$ cat src/rtl/tmc_uart.sv
// tmc_uart - half-duplex single-wire UART master for a TMC stepper driver.
//
// Sends one register read or write datagram per request: sync byte 0x05,
// slave, register, optional 32-bit data, and CRC8. For reads it then
// releases the line, receives the 8-byte reply, checks it and returns the
// register value.
//
// Build option: define TMC_UART_CRC_CHECK_EN to make a reply CRC mismatch
// an error. Without it the reply CRC byte is received and ignored.
//
// Ports:
//   clk, rst_n             clock, asynchronous active-low reset
//   req_valid/req_ready    request handshake (ready = idle)
//   req_write              1 = write datagram, 0 = read request
//   req_slave, req_reg     TMC slave and register address
//   req_data               write data
//   rsp_valid              one-cycle completion pulse
//   rsp_data, rsp_error    read value / error flag, held until next accept
//   busy                   transaction in progress
//   uart_in                pad input (asynchronous)
//   uart_out, uart_oe      pad drive value and drive enable
module tmc_uart #(
  parameter int HZ           = 24000000,
  parameter int BAUD         = 250000,
  parameter int TIMEOUT_BITS = 64
) (
  input  logic        clk,
  input  logic        rst_n,
  input  logic        req_valid,
  output logic        req_ready,
  input  logic        req_write,
  input  logic [1:0]  req_slave,
  input  logic [6:0]  req_reg,
  input  logic [31:0] req_data,
  output logic        rsp_valid,
  output logic [31:0] rsp_data,
  output logic        rsp_error,
  output logic        busy,
  input  logic        uart_in,
  output logic        uart_out,
  output logic        uart_oe
);
  localparam int DIV       = HZ / BAUD;
  localparam int DW        = $clog2(DIV);
  localparam int TO_CYCLES = TIMEOUT_BITS * DIV;
  localparam int TW        = $clog2(TO_CYCLES + 1);
  localparam logic [DW-1:0] DIV_LAST = DW'(DIV - 1);
  localparam logic [DW-1:0] DIV_MID  = DW'(DIV / 2 - 1);
  localparam logic [TW-1:0] TO_LAST  = TW'(TO_CYCLES - 1);

  typedef enum logic [2:0] {IDLE, TX_BYTE, RX_WAIT, RX_BYTE, DONE} state_t;

  state_t       state_reg, state_next;
  logic [DW-1:0] div_cnt_reg, div_cnt_next;
  logic [3:0]   bit_cnt_reg, bit_cnt_next;
  logic [2:0]   byte_idx_reg, byte_idx_next;
  logic [2:0]   last_idx_reg, last_idx_next;
  logic         write_reg, write_next;
  logic [6:0]   reg_addr_reg, reg_addr_next;
  logic [63:0]  tx_frame_reg, tx_frame_next;   // current byte in [63:56]
  logic [9:0]   tx_shift_reg, tx_shift_next;   // bit 0 drives the line
  logic [7:0]   crc_reg, crc_next;
  logic         oe_reg, oe_next;
  logic [TW-1:0] timer_reg, timer_next;
  logic [7:0]   rx_shift_reg, rx_shift_next;
  logic [31:0]  rx_data_reg, rx_data_next;
  logic         hdr_err_reg, hdr_err_next;
  logic         rsp_valid_reg, rsp_valid_next;
  logic [31:0]  rsp_data_reg, rsp_data_next;
  logic         rsp_error_reg, rsp_error_next;
  logic         sync1_reg, sync2_reg, rx_prev_reg;

  logic         div_wrap, rx_fall, rx_err;
  logic [7:0]   crc_tx, crc_rx;
  logic [63:0]  frame_shift;

  function automatic logic [7:0] crc8_byte(input logic [7:0] crc_in, input logic [7:0] data);
    logic [7:0] c;
    c = crc_in;
    for (int i = 0; i < 8; i++) begin
      if (c[7] ^ data[i]) c = {c[6:0], 1'b0} ^ 8'h07;
      else                c = {c[6:0], 1'b0};
    end
    return c;
  endfunction

  always_ff @(posedge clk or negedge rst_n) begin
    if (!rst_n) begin
      state_reg     <= IDLE;
      div_cnt_reg   <= '0;
      bit_cnt_reg   <= '0;
      byte_idx_reg  <= '0;
      last_idx_reg  <= '0;
      write_reg     <= 1'b0;
      reg_addr_reg  <= '0;
      tx_frame_reg  <= '0;
      tx_shift_reg  <= '1;
      crc_reg       <= '0;
      oe_reg        <= 1'b0;
      timer_reg     <= '0;
      rx_shift_reg  <= '0;
      rx_data_reg   <= '0;
      hdr_err_reg   <= 1'b0;
      rsp_valid_reg <= 1'b0;
      rsp_data_reg  <= '0;
      rsp_error_reg <= 1'b0;
      sync1_reg     <= 1'b1;
      sync2_reg     <= 1'b1;
      rx_prev_reg   <= 1'b1;
    end else begin
      state_reg     <= state_next;
      div_cnt_reg   <= div_cnt_next;
      bit_cnt_reg   <= bit_cnt_next;
      byte_idx_reg  <= byte_idx_next;
      last_idx_reg  <= last_idx_next;
      write_reg     <= write_next;
      reg_addr_reg  <= reg_addr_next;
      tx_frame_reg  <= tx_frame_next;
      tx_shift_reg  <= tx_shift_next;
      crc_reg       <= crc_next;
      oe_reg        <= oe_next;
      timer_reg     <= timer_next;
      rx_shift_reg  <= rx_shift_next;
      rx_data_reg   <= rx_data_next;
      hdr_err_reg   <= hdr_err_next;
      rsp_valid_reg <= rsp_valid_next;
      rsp_data_reg  <= rsp_data_next;
      rsp_error_reg <= rsp_error_next;
      sync1_reg     <= uart_in;
      sync2_reg     <= sync1_reg;
      rx_prev_reg   <= sync2_reg;
    end
  end

  always_comb begin
    state_next     = state_reg;
    div_cnt_next   = div_cnt_reg;
    bit_cnt_next   = bit_cnt_reg;
    byte_idx_next  = byte_idx_reg;
    last_idx_next  = last_idx_reg;
    write_next     = write_reg;
    reg_addr_next  = reg_addr_reg;
    tx_frame_next  = tx_frame_reg;
    tx_shift_next  = tx_shift_reg;
    crc_next       = crc_reg;
    oe_next        = oe_reg;
    timer_next     = timer_reg;
    rx_shift_next  = rx_shift_reg;
    rx_data_next   = rx_data_reg;
    hdr_err_next   = hdr_err_reg;
    rsp_valid_next = 1'b0;
    rsp_data_next  = rsp_data_reg;
    rsp_error_next = rsp_error_reg;
    div_wrap       = (div_cnt_reg == DIV_LAST);
    rx_fall        = rx_prev_reg & ~sync2_reg;
    crc_tx         = crc8_byte(crc_reg, tx_frame_reg[63:56]);
    crc_rx         = crc8_byte(crc_reg, rx_shift_reg);
    frame_shift    = {tx_frame_reg[55:0], 8'h00};
    rx_err         = 1'b0;

    case (state_reg)
      IDLE: begin
        if (req_valid) begin
          state_next     = TX_BYTE;
          write_next     = req_write;
          reg_addr_next  = req_reg;
          tx_frame_next  = req_write ? {8'h05, 6'b0, req_slave, 1'b1, req_reg, req_data, 8'h00}
                                     : {8'h05, 6'b0, req_slave, 1'b0, req_reg, 40'h0};
          tx_shift_next  = {1'b1, 8'h05, 1'b0};
          oe_next        = 1'b1;
          div_cnt_next   = '0;
          bit_cnt_next   = '0;
          byte_idx_next  = '0;
          last_idx_next  = req_write ? 3'd7 : 3'd3;
          crc_next       = '0;
          rsp_data_next  = '0;
          rsp_error_next = 1'b0;
        end
      end

      TX_BYTE: begin
        div_cnt_next = div_wrap ? '0 : div_cnt_reg + 1'b1;
        if (div_wrap) begin
          if (bit_cnt_reg != 4'd9) begin
            bit_cnt_next  = bit_cnt_reg + 1'b1;
            tx_shift_next = {1'b1, tx_shift_reg[9:1]};
          end else if (byte_idx_reg == last_idx_reg) begin
            // Last stop bit done: release the line and set up reception.
            oe_next       = 1'b0;
            tx_shift_next = '1;
            crc_next      = '0;
            byte_idx_next = '0;
            bit_cnt_next  = '0;
            timer_next    = '0;
            rx_data_next  = '0;
            hdr_err_next  = 1'b0;
            if (write_reg) begin
              state_next     = DONE;
              rsp_valid_next = 1'b1;
            end else begin
              state_next = RX_WAIT;
            end
          end else begin
            // Next byte follows with no gap; the final slot carries the CRC.
            crc_next      = crc_tx;
            byte_idx_next = byte_idx_reg + 1'b1;
            bit_cnt_next  = '0;
            if (3'(byte_idx_reg + 3'd1) == last_idx_reg) frame_shift[63:56] = crc_tx;
            tx_frame_next = frame_shift;
            tx_shift_next = {1'b1, frame_shift[63:56], 1'b0};
          end
        end
      end

      RX_WAIT: begin
        if (timer_reg != '1) timer_next = timer_reg + 1'b1;
        if (rx_fall) begin
          state_next   = RX_BYTE;
          div_cnt_next = '0;
          bit_cnt_next = '0;
        end else if (timer_reg >= TO_LAST) begin
          state_next     = DONE;
          rsp_valid_next = 1'b1;
          rsp_error_next = 1'b1;
          rsp_data_next  = '0;
        end
      end

      RX_BYTE: begin
        // Timer keeps running so a glitch does not extend the reply window.
        if (timer_reg != '1) timer_next = timer_reg + 1'b1;
        div_cnt_next = div_wrap ? '0 : div_cnt_reg + 1'b1;
        if (div_cnt_reg == DIV_MID) begin
          if (bit_cnt_reg == 4'd0) begin
            if (sync2_reg) state_next = RX_WAIT;
            else           bit_cnt_next = 4'd1;
          end else if (bit_cnt_reg != 4'd9) begin
            rx_shift_next = {sync2_reg, rx_shift_reg[7:1]};
            bit_cnt_next  = bit_cnt_reg + 1'b1;
          end else if (!sync2_reg) begin
            state_next     = DONE;
            rsp_valid_next = 1'b1;
            rsp_error_next = 1'b1;
            rsp_data_next  = '0;
          end else if (byte_idx_reg == 3'd7) begin
`ifdef TMC_UART_CRC_CHECK_EN
            rx_err = hdr_err_reg | (rx_shift_reg != crc_reg);
`else
            rx_err = hdr_err_reg;
`endif
            state_next     = DONE;
            rsp_valid_next = 1'b1;
            rsp_error_next = rx_err;
            rsp_data_next  = rx_err ? 32'h0 : rx_data_reg;
          end else begin
            crc_next = crc_rx;
            case (byte_idx_reg)
              3'd0:    if (rx_shift_reg != 8'h05) hdr_err_next = 1'b1;
              3'd1:    if (rx_shift_reg != 8'hFF) hdr_err_next = 1'b1;
              3'd2:    if (rx_shift_reg != {1'b0, reg_addr_reg}) hdr_err_next = 1'b1;
              default: rx_data_next = {rx_data_reg[23:0], rx_shift_reg};
            endcase
            byte_idx_next = byte_idx_reg + 1'b1;
            bit_cnt_next  = '0;
            timer_next    = '0;
            state_next    = RX_WAIT;
          end
        end
      end

      DONE:    state_next = IDLE;
      default: state_next = IDLE;
    endcase
  end

  assign req_ready = (state_reg == IDLE);
  assign busy      = (state_reg != IDLE);
  assign rsp_valid = rsp_valid_reg;
  assign rsp_data  = rsp_data_reg;
  assign rsp_error = rsp_error_reg;
  assign uart_out  = tx_shift_reg[0];
  assign uart_oe   = oe_reg;

endmodule

$ cat config.mk
export PLATFORM = ihp-sg13g2
export DESIGN_NAME = tmc_uart
export DESIGN_NICKNAME = d
export VERILOG_FILES = /design/src/rtl/tmc_uart.sv
export SDC_FILE = /design/constraint.sdc
export NUM_CORES = 1
export LEC_CHECK = 0
export ABC_AREA = 1
export BUFFER_PORTS_ARGS = -buffer_cell sg13g2_buf_2
export CAP_MARGIN = 20
export CORE_MARGIN = 20
export CORE_UTILIZATION = 60
export DETAILED_ROUTE_END_ITERATION = 6
export PLACE_DENSITY = 0.83
export REMOVE_ABC_BUFFERS = 1
export SETUP_SLACK_MARGIN = 0.15
export SYNTH_ARGS = -nofsm -noshare
export SYNTH_HDL_FRONTEND = slang
export SYNTH_SLANG_ARGS = --single-unit
$ cat constraint.sdc
create_clock -name clk -period 2.5 [get_ports clk]
set_clock_uncertainty 0.15 [all_clocks]
set_input_delay 0.375 -clock clk [delete_from_list [all_inputs] [get_ports clk]]
set_output_delay 0.375 -clock clk [all_outputs]
set_load 0.03 [all_outputs]
==> results.cfg, run 1 <==
[outcome]
status = complete, but fails checks
violations = fanout limit

[cts]
cts_buffer_depth = 3
clkLatencyLatePin_ns = 0.37
cts_buffers = 49
cts_tree = built
clock-sinks = 191
h-tree-depth = 5
cts-root-buf = buf_8
clk_pin_slew_ns = 0.03

[cells_and_area]
drive_above_1_share_pct = 16.5
num_antenna_cells = 0
fin_nets = 1345
n_fill_cell = 1296
syn_to_final_growth_pct = 14.9
largest_reg_flops = 56

[power]
pwr-share-seq_pct = 47.6
power_density_nw_per_um2 = 562
leakagePower_nw = 646
ir_drop_mv = 12.0
power_frac_clock_pct = 24.9
p_sw_share_pct = 28.8
comb_power_share_pct = 27.5
p_int_mw = 8.04
p_sw_mw = 3.25

[drt]
post_drt_wl_per_cell_um = 23.9
antenna_left = 0
vias = 8083
drt_iter0_drc = 438
drc_errors = 0
first_pass_iters = 5
finalWirelength_mm = 31.1
vias_per_cell = 6.23

[setup_path]
cp.required_ns = 2.59
start_kind = flop
worstPathMaxFanout = 8
crit_path_end_kind = flop
path_class = flop to flop
crit_arrival_ns = 2.23

[synthesis]
syn_area_um2 = 17500
yosysSeqAreaShare_pct = 53.5
synth_warnings = 1
ys_types = 27
ys.flop_type = dfrbpq_1
ys_ff_latch = 191
syn_area_per_cell_um2 = 15.8
synthCells = 1110

[sta]
rsz0062_at_grt = no
slew_viol_final = 0
setup_tns_ns = 0
setup_violations = 0
worst_pin_slew_ns = 0.547
drv_fanout = 1
slew_headroom_pct = 78.2
min_period_ns = 2.14
hold_viol_final = 0
setup_ws_ns = 0.356
fmax_ghz = 0.466
fin_crit_sh_pct = 85.8

[placement]
hpwl_mm = 23.4
place_ws_ns = 0.310
numPortBuffers = 83
gp_congestion = 0.517

[floorplanning]
core_um2 = 28300
ios = 84
fp-row-count = 44
nWellTaps = 0
dieArea_um2 = 44400
fp.dieW_um = 211
die_y_um = 211
initial_utilization_pct = 61.7

[global_routing]
grt_overflow = 0
antenna_found_initial = 0
grt_usage_pct = 9.28
grt_pass1_vias = 8000
grt_pass1_wl_mm = 49.8
grt_max_degree = 17

[min_path]
hp-class = input port to flop

[run]
cap_violations = 0
-- layout make-up --
| cell class | instances | area, um2 | share of cell area [%] |
|---|---|---|---|
| Clock inverter | 1 | 5.44 | 0.0271 |
| Clock buffer | 49 | 1500 | 7.49 |
| Multi-Input combinational cell | 724 | 6850 | 34.1 |
| Sequential cell | 191 | 9360 | 46.6 |
| Timing Repair Buffer | 211 | 1710 | 8.52 |
| Inverter | 122 | 668 | 3.32 |
-- cell usage after synthesis (all sizes together), types with 11 or more instances --
library cell    n  area share [%]
a21oi          51             2.6
a22oi          33             2.0
buf            73             3.6
dfrbpq        191              54
inv           122             3.8
mux2           12             1.2
nand2         185             9.0
nand2b         13            0.67
nand3          95             4.9
nor2           67             2.8
nor3           34             1.9
o21ai         163             8.5
xnor2          35             2.9
xor2           11            0.91
-- critical path: stages (launching register included) --
cell and delay (ns):
dfrbpq_1 0.23, inv_1 0.07, nor2_2 0.14, inv_1 0.15
nor2_2 0.16, inv_2 0.05, buf_1 0.15, nor2_1 0.20
a21oi_1 0.12, and2_1 0.17, buf_1 0.14, buf_2 0.13
nand3_1 0.07, o21ai_1 0.08
-- metrics by stage --
step / hold WS (ns) / total power, mW / area (um2) / instances / util (%)
after floorplan: 0.0336 / 7.43 / 16900 / 1037 / -
after global placement: 0.0345 / 8.30 / 18500 / 1241 / 65.2
after detailed placement: 0.0359 / 8.41 / 18500 / 1241 / 65.2
after CTS: 0.00588 / 11.3 / 20000 / 1293 / 70.7
after global routing: 0.00238 / 11.8 / 20100 / 1298 / 70.9
final: 0.0268 / 11.3 / 20100 / 1298 / 70.9
-- placed cells by master, fill, tap and decap left out --
master	n
nand3b_1	2
a22oi_1	33
a21oi_1	51
nand3_1	95
nor3_1	30
nor3_2	4
xor2_1	11
mux2_1	12
dfrbpq_1	191
and2_1	3
inv_2	2
nor2_1	63
or2_1	1
nor2b_1	5
buf_2	89
buf_16	16
o21ai_1	163
nand4_1	8
xnor2_1	35
nor2_2	4
nand2_2	66
buf_1	120
inv_1	121
nor4_1	5
buf_8	33
nand2_1	119
dlygate4sd3_1	2
nand2b_1	13
a21o_1	1
-- cell families after synthesis --
| family | share of synthesized area, % |
|---|---|
| simple gates | 20.8 |
| xor+xnor | 3.82 |
| compound gates | 13.2 |
| flops | 53.5 |
| mux | 1.25 |
| buf+inv | 7.43 |
-- power groups by stage --
stage | Clock (mW) | Combinational (mW) | Sequential (mW)
2_1_floorplan | 0 | 2.11 | 5.32
3_3_place_gp | 0 | 2.92 | 5.38
3_5_place_dp | 0 | 3.00 | 5.41
4_1_cts | 2.83 | 3.05 | 5.37
5_1_grt | 2.96 | 3.44 | 5.42
6_report | 2.81 | 3.10 | 5.38
-- layer usage --
metal   vias to the layer above  global-route usage (%)  routed length, um
Metal5                        -                       0                 13
Metal4                        6                   0.199               1150
Metal3                      223                    14.2              13200
Metal2                     3651                    23.8              16700
Metal1                     4203                       -                  -
-- what timing repair did --
| action | 4_1_cts | 5_1_grt |
|---|---|---|
| endpoints found under the hold margin | 2 | 0 |
| setup endpoints to repair | 0 | 35 |
| setup buffers | 0 | 5 |
| gates resized for setup | 0 | 6 |
| hold buffers | 2 | 0 |
-- worst paths after layout --
path | startpoint | endpoint | slack, ns | cells past startpoint
worst max-delay path | state_reg[0] | rx_data_reg[0] | 0.36 | 13
worst min-delay path | req_data[1] | tx_frame_reg[9] | 0.03 | 3
worst max register to register | state_reg[0] | rx_data_reg[0] | 0.36 | 13
worst min register to register | sync1_reg | sync2_reg | 0.04 | 0
max in group asynchronous | rst_n | rsp_data[0] | 1.36 | 4
min in group asynchronous | rst_n | tx_frame_reg[56] | 0.11 | 1
Note: power is estimated with default switching activity, not from simulation.
==> run 2: changes to the inputs <==
Settings changed: RECOVER_POWER from default to 50.
==> run 2 against run 1 <==
Compared with the run above:
- the flow still finishes with violations (fanout limit)
- clock power about the same
- power about the same
- die area unchanged
- final cell count unchanged
- global-route usage unchanged
- sequential share of layout area increased by 0.072 points
- first-iteration DRC count rose by 3.4%
==> results.cfg, run 2 (synthesis results as in run 1) <==
[setup_path]
critPathBufInv = 6
cpMaxStageDelayCell = dfrbpq_1
crit_arrival_ns = 2.23
start_kind = flop
cp.required_ns = 2.59
cpPeakStageDelay_ns = 0.23
crit_path_end_kind = flop
worstPathMaxFanout = 8
crit_chain = inv_1 -> nor2_2 -> inv_1 -> nor2_2 -> inv_2 -> buf_1 -> nor2_1 -> a21oi_1 -> and2_1 -> buf_1 -> buf_2 -> nand3_1 -> o21ai_1
path_class = flop to flop
crit_family = simple AND/OR/NAND/NOR gates

[global_routing]
antenna_found_initial = 0
grt_pass1_wl_mm = 49.8
grt_pass1_vias = 8000
grt_max_degree = 17
grt_overflow = 0
grt_usage_pct = 9.28

[floorplanning]
ios = 84
fp-row-count = 44
die_y_um = 211
nWellTaps = 0
initial_utilization_pct = 61.7
fp.dieW_um = 211
core_um2 = 28300
dieArea_um2 = 44400

[cells_and_area]
instances_no_fill = 1298
n_fill_cell = 1304
largest_reg_flops = 56
num_antenna_cells = 0
fin_nets = 1345
drive_above_1_share_pct = 15.2
syn_to_final_growth_pct = 14.7
final_cell_mix = dfrbpq_1 (191), o21ai_1 (163), buf_1 (137)
final_common_cell = dfrbpq_1

[drt]
drc_errors = 0
antenna_left = 0
vias = 8036
drt_iter0_drc = 453
finalWirelength_mm = 31.0
post_drt_wl_per_cell_um = 23.9
vias_per_cell = 6.19
first_pass_iters = 5

[min_path]
hp-class = input port to flop

[cts]
cts_buffer_depth = 3
h-tree-depth = 5
clkLatencyLatePin_ns = 0.37
cts_tree = built
cts_buffers = 49
clk_pin_slew_ns = 0.03
clock-sinks = 191
cts-root-buf = buf_8

[power]
comb_power_share_pct = 27.5
ir_drop_mv = 12.0
power_frac_clock_pct = 24.9
power_density_nw_per_um2 = 563
p_sw_mw = 3.25
p_int_mw = 8.03
pwr-share-seq_pct = 47.6
p_sw_share_pct = 28.8
leakagePower_nw = 646

[placement]
gp_congestion = 0.517
dp_cells = 1241
numPortBuffers = 83
hpwl_mm = 23.4
place_ws_ns = 0.310

[outcome]
violations = fanout limit
status = complete, but fails checks

[sta]
hold_viol_final = 0
fin_crit_sh_pct = 85.7
fmax_ghz = 0.467
drv_fanout = 1
worst_pin_slew_ns = 0.554
rsz0062_at_grt = no
slew_viol_final = 0
min_period_ns = 2.14
slew_headroom_pct = 77.9
setup_ws_ns = 0.357
setup_violations = 0

[run]
cap_violations = 0
## run 2: per-layer routing
| layer | GRT usage (%) | routed length (um) | vias up |
|---|---|---|---|
| Metal3 | 14.2 | 13200 | 191 |
| Metal4 | 0.199 | 1010 | 4 |
| Metal2 | 23.8 | 16800 | 3635 |
| Metal1 | - | - | 4206 |
| Metal5 | 0 | 5 | - |
## run 2: metrics by stage
step	power [mW]	instance area, um2	hold WS (ns)	util [%]	TNS [ns]
2_1_floorplan	7.43	16900	0.0336	-	-129.87
3_3_place_gp	8.30	18500	0.0345	65.2	0
3_5_place_dp	8.41	18500	0.0359	65.2	0
4_1_cts	11.3	20000	0.00588	70.7	0
5_1_grt	11.8	20100	0.00238	70.8	0
6_report	11.3	20100	0.0270	70.8	0
## run 2: what timing repair did
item	CTS	global route
gates resized for setup	0	6
hold endpoints to repair	2	0
hold buffers	2	0
setup buffers	0	5
endpoints found under the setup margin	0	35
## run 2: power by group through the flow
stage | clock [mW] | sequential, mW | combinational [mW]
floorplan | 0 | 5.32 | 2.11
global placement | 0 | 5.38 | 2.92
detailed placement | 0 | 5.41 | 3.00
CTS | 2.83 | 5.37 | 3.05
global route | 2.96 | 5.42 | 3.44
finish | 2.81 | 5.37 | 3.10
## run 2: final cells by class
| type | count | area, um2 | share of cell area [%] |
|---|---|---|---|
| repair buffers | 211 | 1680 | 8.37 |
| clock buffers | 49 | 1500 | 7.50 |
| inverters | 122 | 668 | 3.33 |
| multi-input cells | 724 | 6850 | 34.1 |
| clock inverters | 1 | 5.44 | 0.0271 |
| flip-flops and latches | 191 | 9360 | 46.6 |
## run 2: worst paths after layout
kind	from	end	slack [ns]	depth (start not counted)
max	state_reg[0]	rx_data_reg[0]	0.36	13
min	req_data[1]	tx_frame_reg[9]	0.03	3
max reg2reg	state_reg[0]	rx_data_reg[0]	0.36	13
min reg2reg	sync1_reg	sync2_reg	0.04	0
max in group asynchronous	rst_n	rsp_data[0]	1.19	4
min in group asynchronous	rst_n	tx_frame_reg[56]	0.20	1
## run 2: worst reg2reg max path, stage by stage, from the launching register on
cell and delay (ns):
dfrbpq_1 0.23, inv_1 0.07, nor2_2 0.14, inv_1 0.15, nor2_2 0.16, inv_2 0.05
buf_1 0.15, nor2_1 0.20, a21oi_1 0.12, and2_1 0.17, buf_1 0.14, buf_2 0.13
nand3_1 0.07, o21ai_1 0.08
==> run 3: changes to the inputs <==
Settings changed: CAP_MARGIN 20 to default, RECOVER_POWER 50 to 100.
==> run 3 against run 2 <==
Compared with the run above:
- core utilization is 0.30 points lower
- final cell count stayed put
- fmax is 4.0% lower
- cell area is 0.43% lower
- power is 0.23% lower
- largest cell class unchanged
- the run still ends with fanout limit unresolved
- clock power hardly changed
- via count is 0.26% lower
- critical path depth stayed put
- register-to-register slack worse by 0.09 ns
- sequential power hardly changed
- non-clock buffer count stayed put
==> results.cfg, run 3 (synthesis results as in run 1) <==
[global_routing]
grt_overflow = 0
grt_pass1_vias = 8000
grt_usage_pct = 9.28
grt_pass1_wl_mm = 49.8
grt_max_degree = 17
antenna_found_initial = 0

[setup_path]
crit_path_end_kind = flop
cpMaxStageDelayCell = nor2_1
crit_family = simple AND/OR/NAND/NOR gates
crit_arrival_ns = 2.33
crit_chain = inv_1 -> nor2_2 -> inv_1 -> nor2_1 -> inv_2 -> buf_1 -> nor2_1 -> a21oi_1 -> and2_1 -> buf_2 -> buf_1 -> nand3_1 -> o21ai_1
path_class = flop to flop
cp.required_ns = 2.60
start_kind = flop
worstPathMaxFanout = 8
cpPeakStageDelay_ns = 0.26
critPathBufInv = 6

[sta]
slew_headroom_pct = 78.4
drv_fanout = 1
setup_violations = 0
worst_pin_slew_ns = 0.542
fmax_ghz = 0.448
whs_ns = 0.0254
slew_viol_final = 0
rsz0062_at_grt = no
fin_crit_sh_pct = 89.3
hold_viol_final = 0
min_period_ns = 2.23

[drt]
vias = 8015
drc_errors = 0
drt_iter0_drc = 457
post_drt_wl_per_cell_um = 23.8
finalWirelength_mm = 30.9
vias_per_cell = 6.17
antenna_left = 0
first_pass_iters = 5

[power]
leakagePower_nw = 646
ir_drop_mv = 12.0
p_int_mw = 8.02
p_sw_mw = 3.24
pwr-share-seq_pct = 47.7
comb_power_share_pct = 27.4
p_sw_share_pct = 28.8
power_density_nw_per_um2 = 564
power_frac_clock_pct = 25.0

[cts]
cts_tree = built
cts_buffers = 49
clk_pin_slew_ns = 0.03
h-tree-depth = 5
clkLatencyLatePin_ns = 0.37
clock-sinks = 191
cts-root-buf = buf_8
cts_buffer_depth = 3

[cells_and_area]
final-seq-area_um2 = 9360
drive_above_1_share_pct = 12.6
multiInputGateArea_um2 = 6810
syn_to_final_growth_pct = 14.2
instances_no_fill = 1298
largest_reg_flops = 56
final_cell_mix = dfrbpq_1 (191), o21ai_1 (163), buf_1 (162)
n_fill_cell = 1318
final_common_cell = dfrbpq_1
num_antenna_cells = 0
fin_nets = 1345

[floorplanning]
fp-row-count = 44
nWellTaps = 0
dieArea_um2 = 44400
core_um2 = 28300
ios = 84
die_y_um = 211
fp.dieW_um = 211
initial_utilization_pct = 61.7

[placement]
gp_congestion = 0.517
dp_cells = 1241
numPortBuffers = 83
hpwl_mm = 23.4

[run]
cap_violations = 0

[outcome]
violations = fanout limit
status = complete, but fails checks

[min_path]
hp-class = input port to flop
[run 3: cell count changes in the layout (fill, tap and decap cells not counted)]
cell,change
buf_1,+25
buf_2,-25
nand2_1,+4
nand2_2,-4
nor2_1,+3
nor2_2,-3
nor3_1,+2
nor3_2,-2
[run 3: timing repair]
item	4_1_cts	5_1_grt
endpoints found under the setup margin	0	35
hold buffers	2	0
setup buffers	0	5
resized for setup	0	6
hold endpoints to repair	2	0
[run 3: metrics by stage]
stage               utilization [%]  total power, mW  setup slack [ns]  instance area [um2]  setup TNS [ns]
floorplan                         -             7.43             -1.69                16900         -129.87
global placement               65.2             8.30             0.392                18500               0
detailed placement             65.2             8.41             0.310                18500               0
CTS                            70.7             11.3             0.290                20000               0
global route                   70.5             11.8            0.0869                20000               0
finish                         70.5             11.3             0.268                20000               0
[run 3: final cells by class]
cell class                 instances  area share (%)
multi-input combinational        724            34.1
inverter                         122            3.34
sequential                       191            46.8
clock buffer                      49            7.53
clock inverter                     1          0.0272
timing repair buffer             211            8.18
[run 3: path summary, 6_finish.rpt]
kind | startpoint | to | slack [ns] | cells past startpoint
setup reg to reg | state_reg[0] | rx_data_reg[29] | 0.27 | 13
max in group asynchronous | rst_n | rsp_data[0] | 1.19 | 4
hold / removal | req_data[1] | tx_frame_reg[9] | 0.03 | 3
setup / recovery | state_reg[0] | rx_data_reg[29] | 0.27 | 13
hold reg to reg | sync1_reg | sync2_reg | 0.04 | 0
min in group asynchronous | rst_n | tx_frame_reg[56] | 0.21 | 1
[run 3: worst reg2reg max path, stage delays in order, from the launching register on]
cell,delay [ns]
dfrbpq_1,0.22
inv_1,0.07
nor2_2,0.14
inv_1,0.13
nor2_1,0.26
inv_2,0.07
buf_1,0.16
nor2_1,0.20
a21oi_1,0.11
and2_1,0.18
buf_2,0.14
buf_1,0.15
nand3_1,0.07
o21ai_1,0.05
[run 3: power groups by stage]
stage               sequential (mW)  combinational [mW]  clock (mW)
finish                         5.37                3.08        2.81
global placement               5.38                2.92           0
detailed placement             5.41                3.00           0
global route                   5.42                3.42        2.96
CTS                            5.37                3.05        2.83
floorplan                      5.32                2.11           0
[run 3: per-layer routing]
metal   vias to the layer above  global-route usage (%)  part of all wire [%]  wire [um]
Metal1                     4201                       -                     -          -
Metal2                     3611                    23.8                    54      16700
Metal3                      203                    14.2                    43      13100
Metal4                        0                   0.199                   3.6       1110
Metal5                        -                       0                     0          0
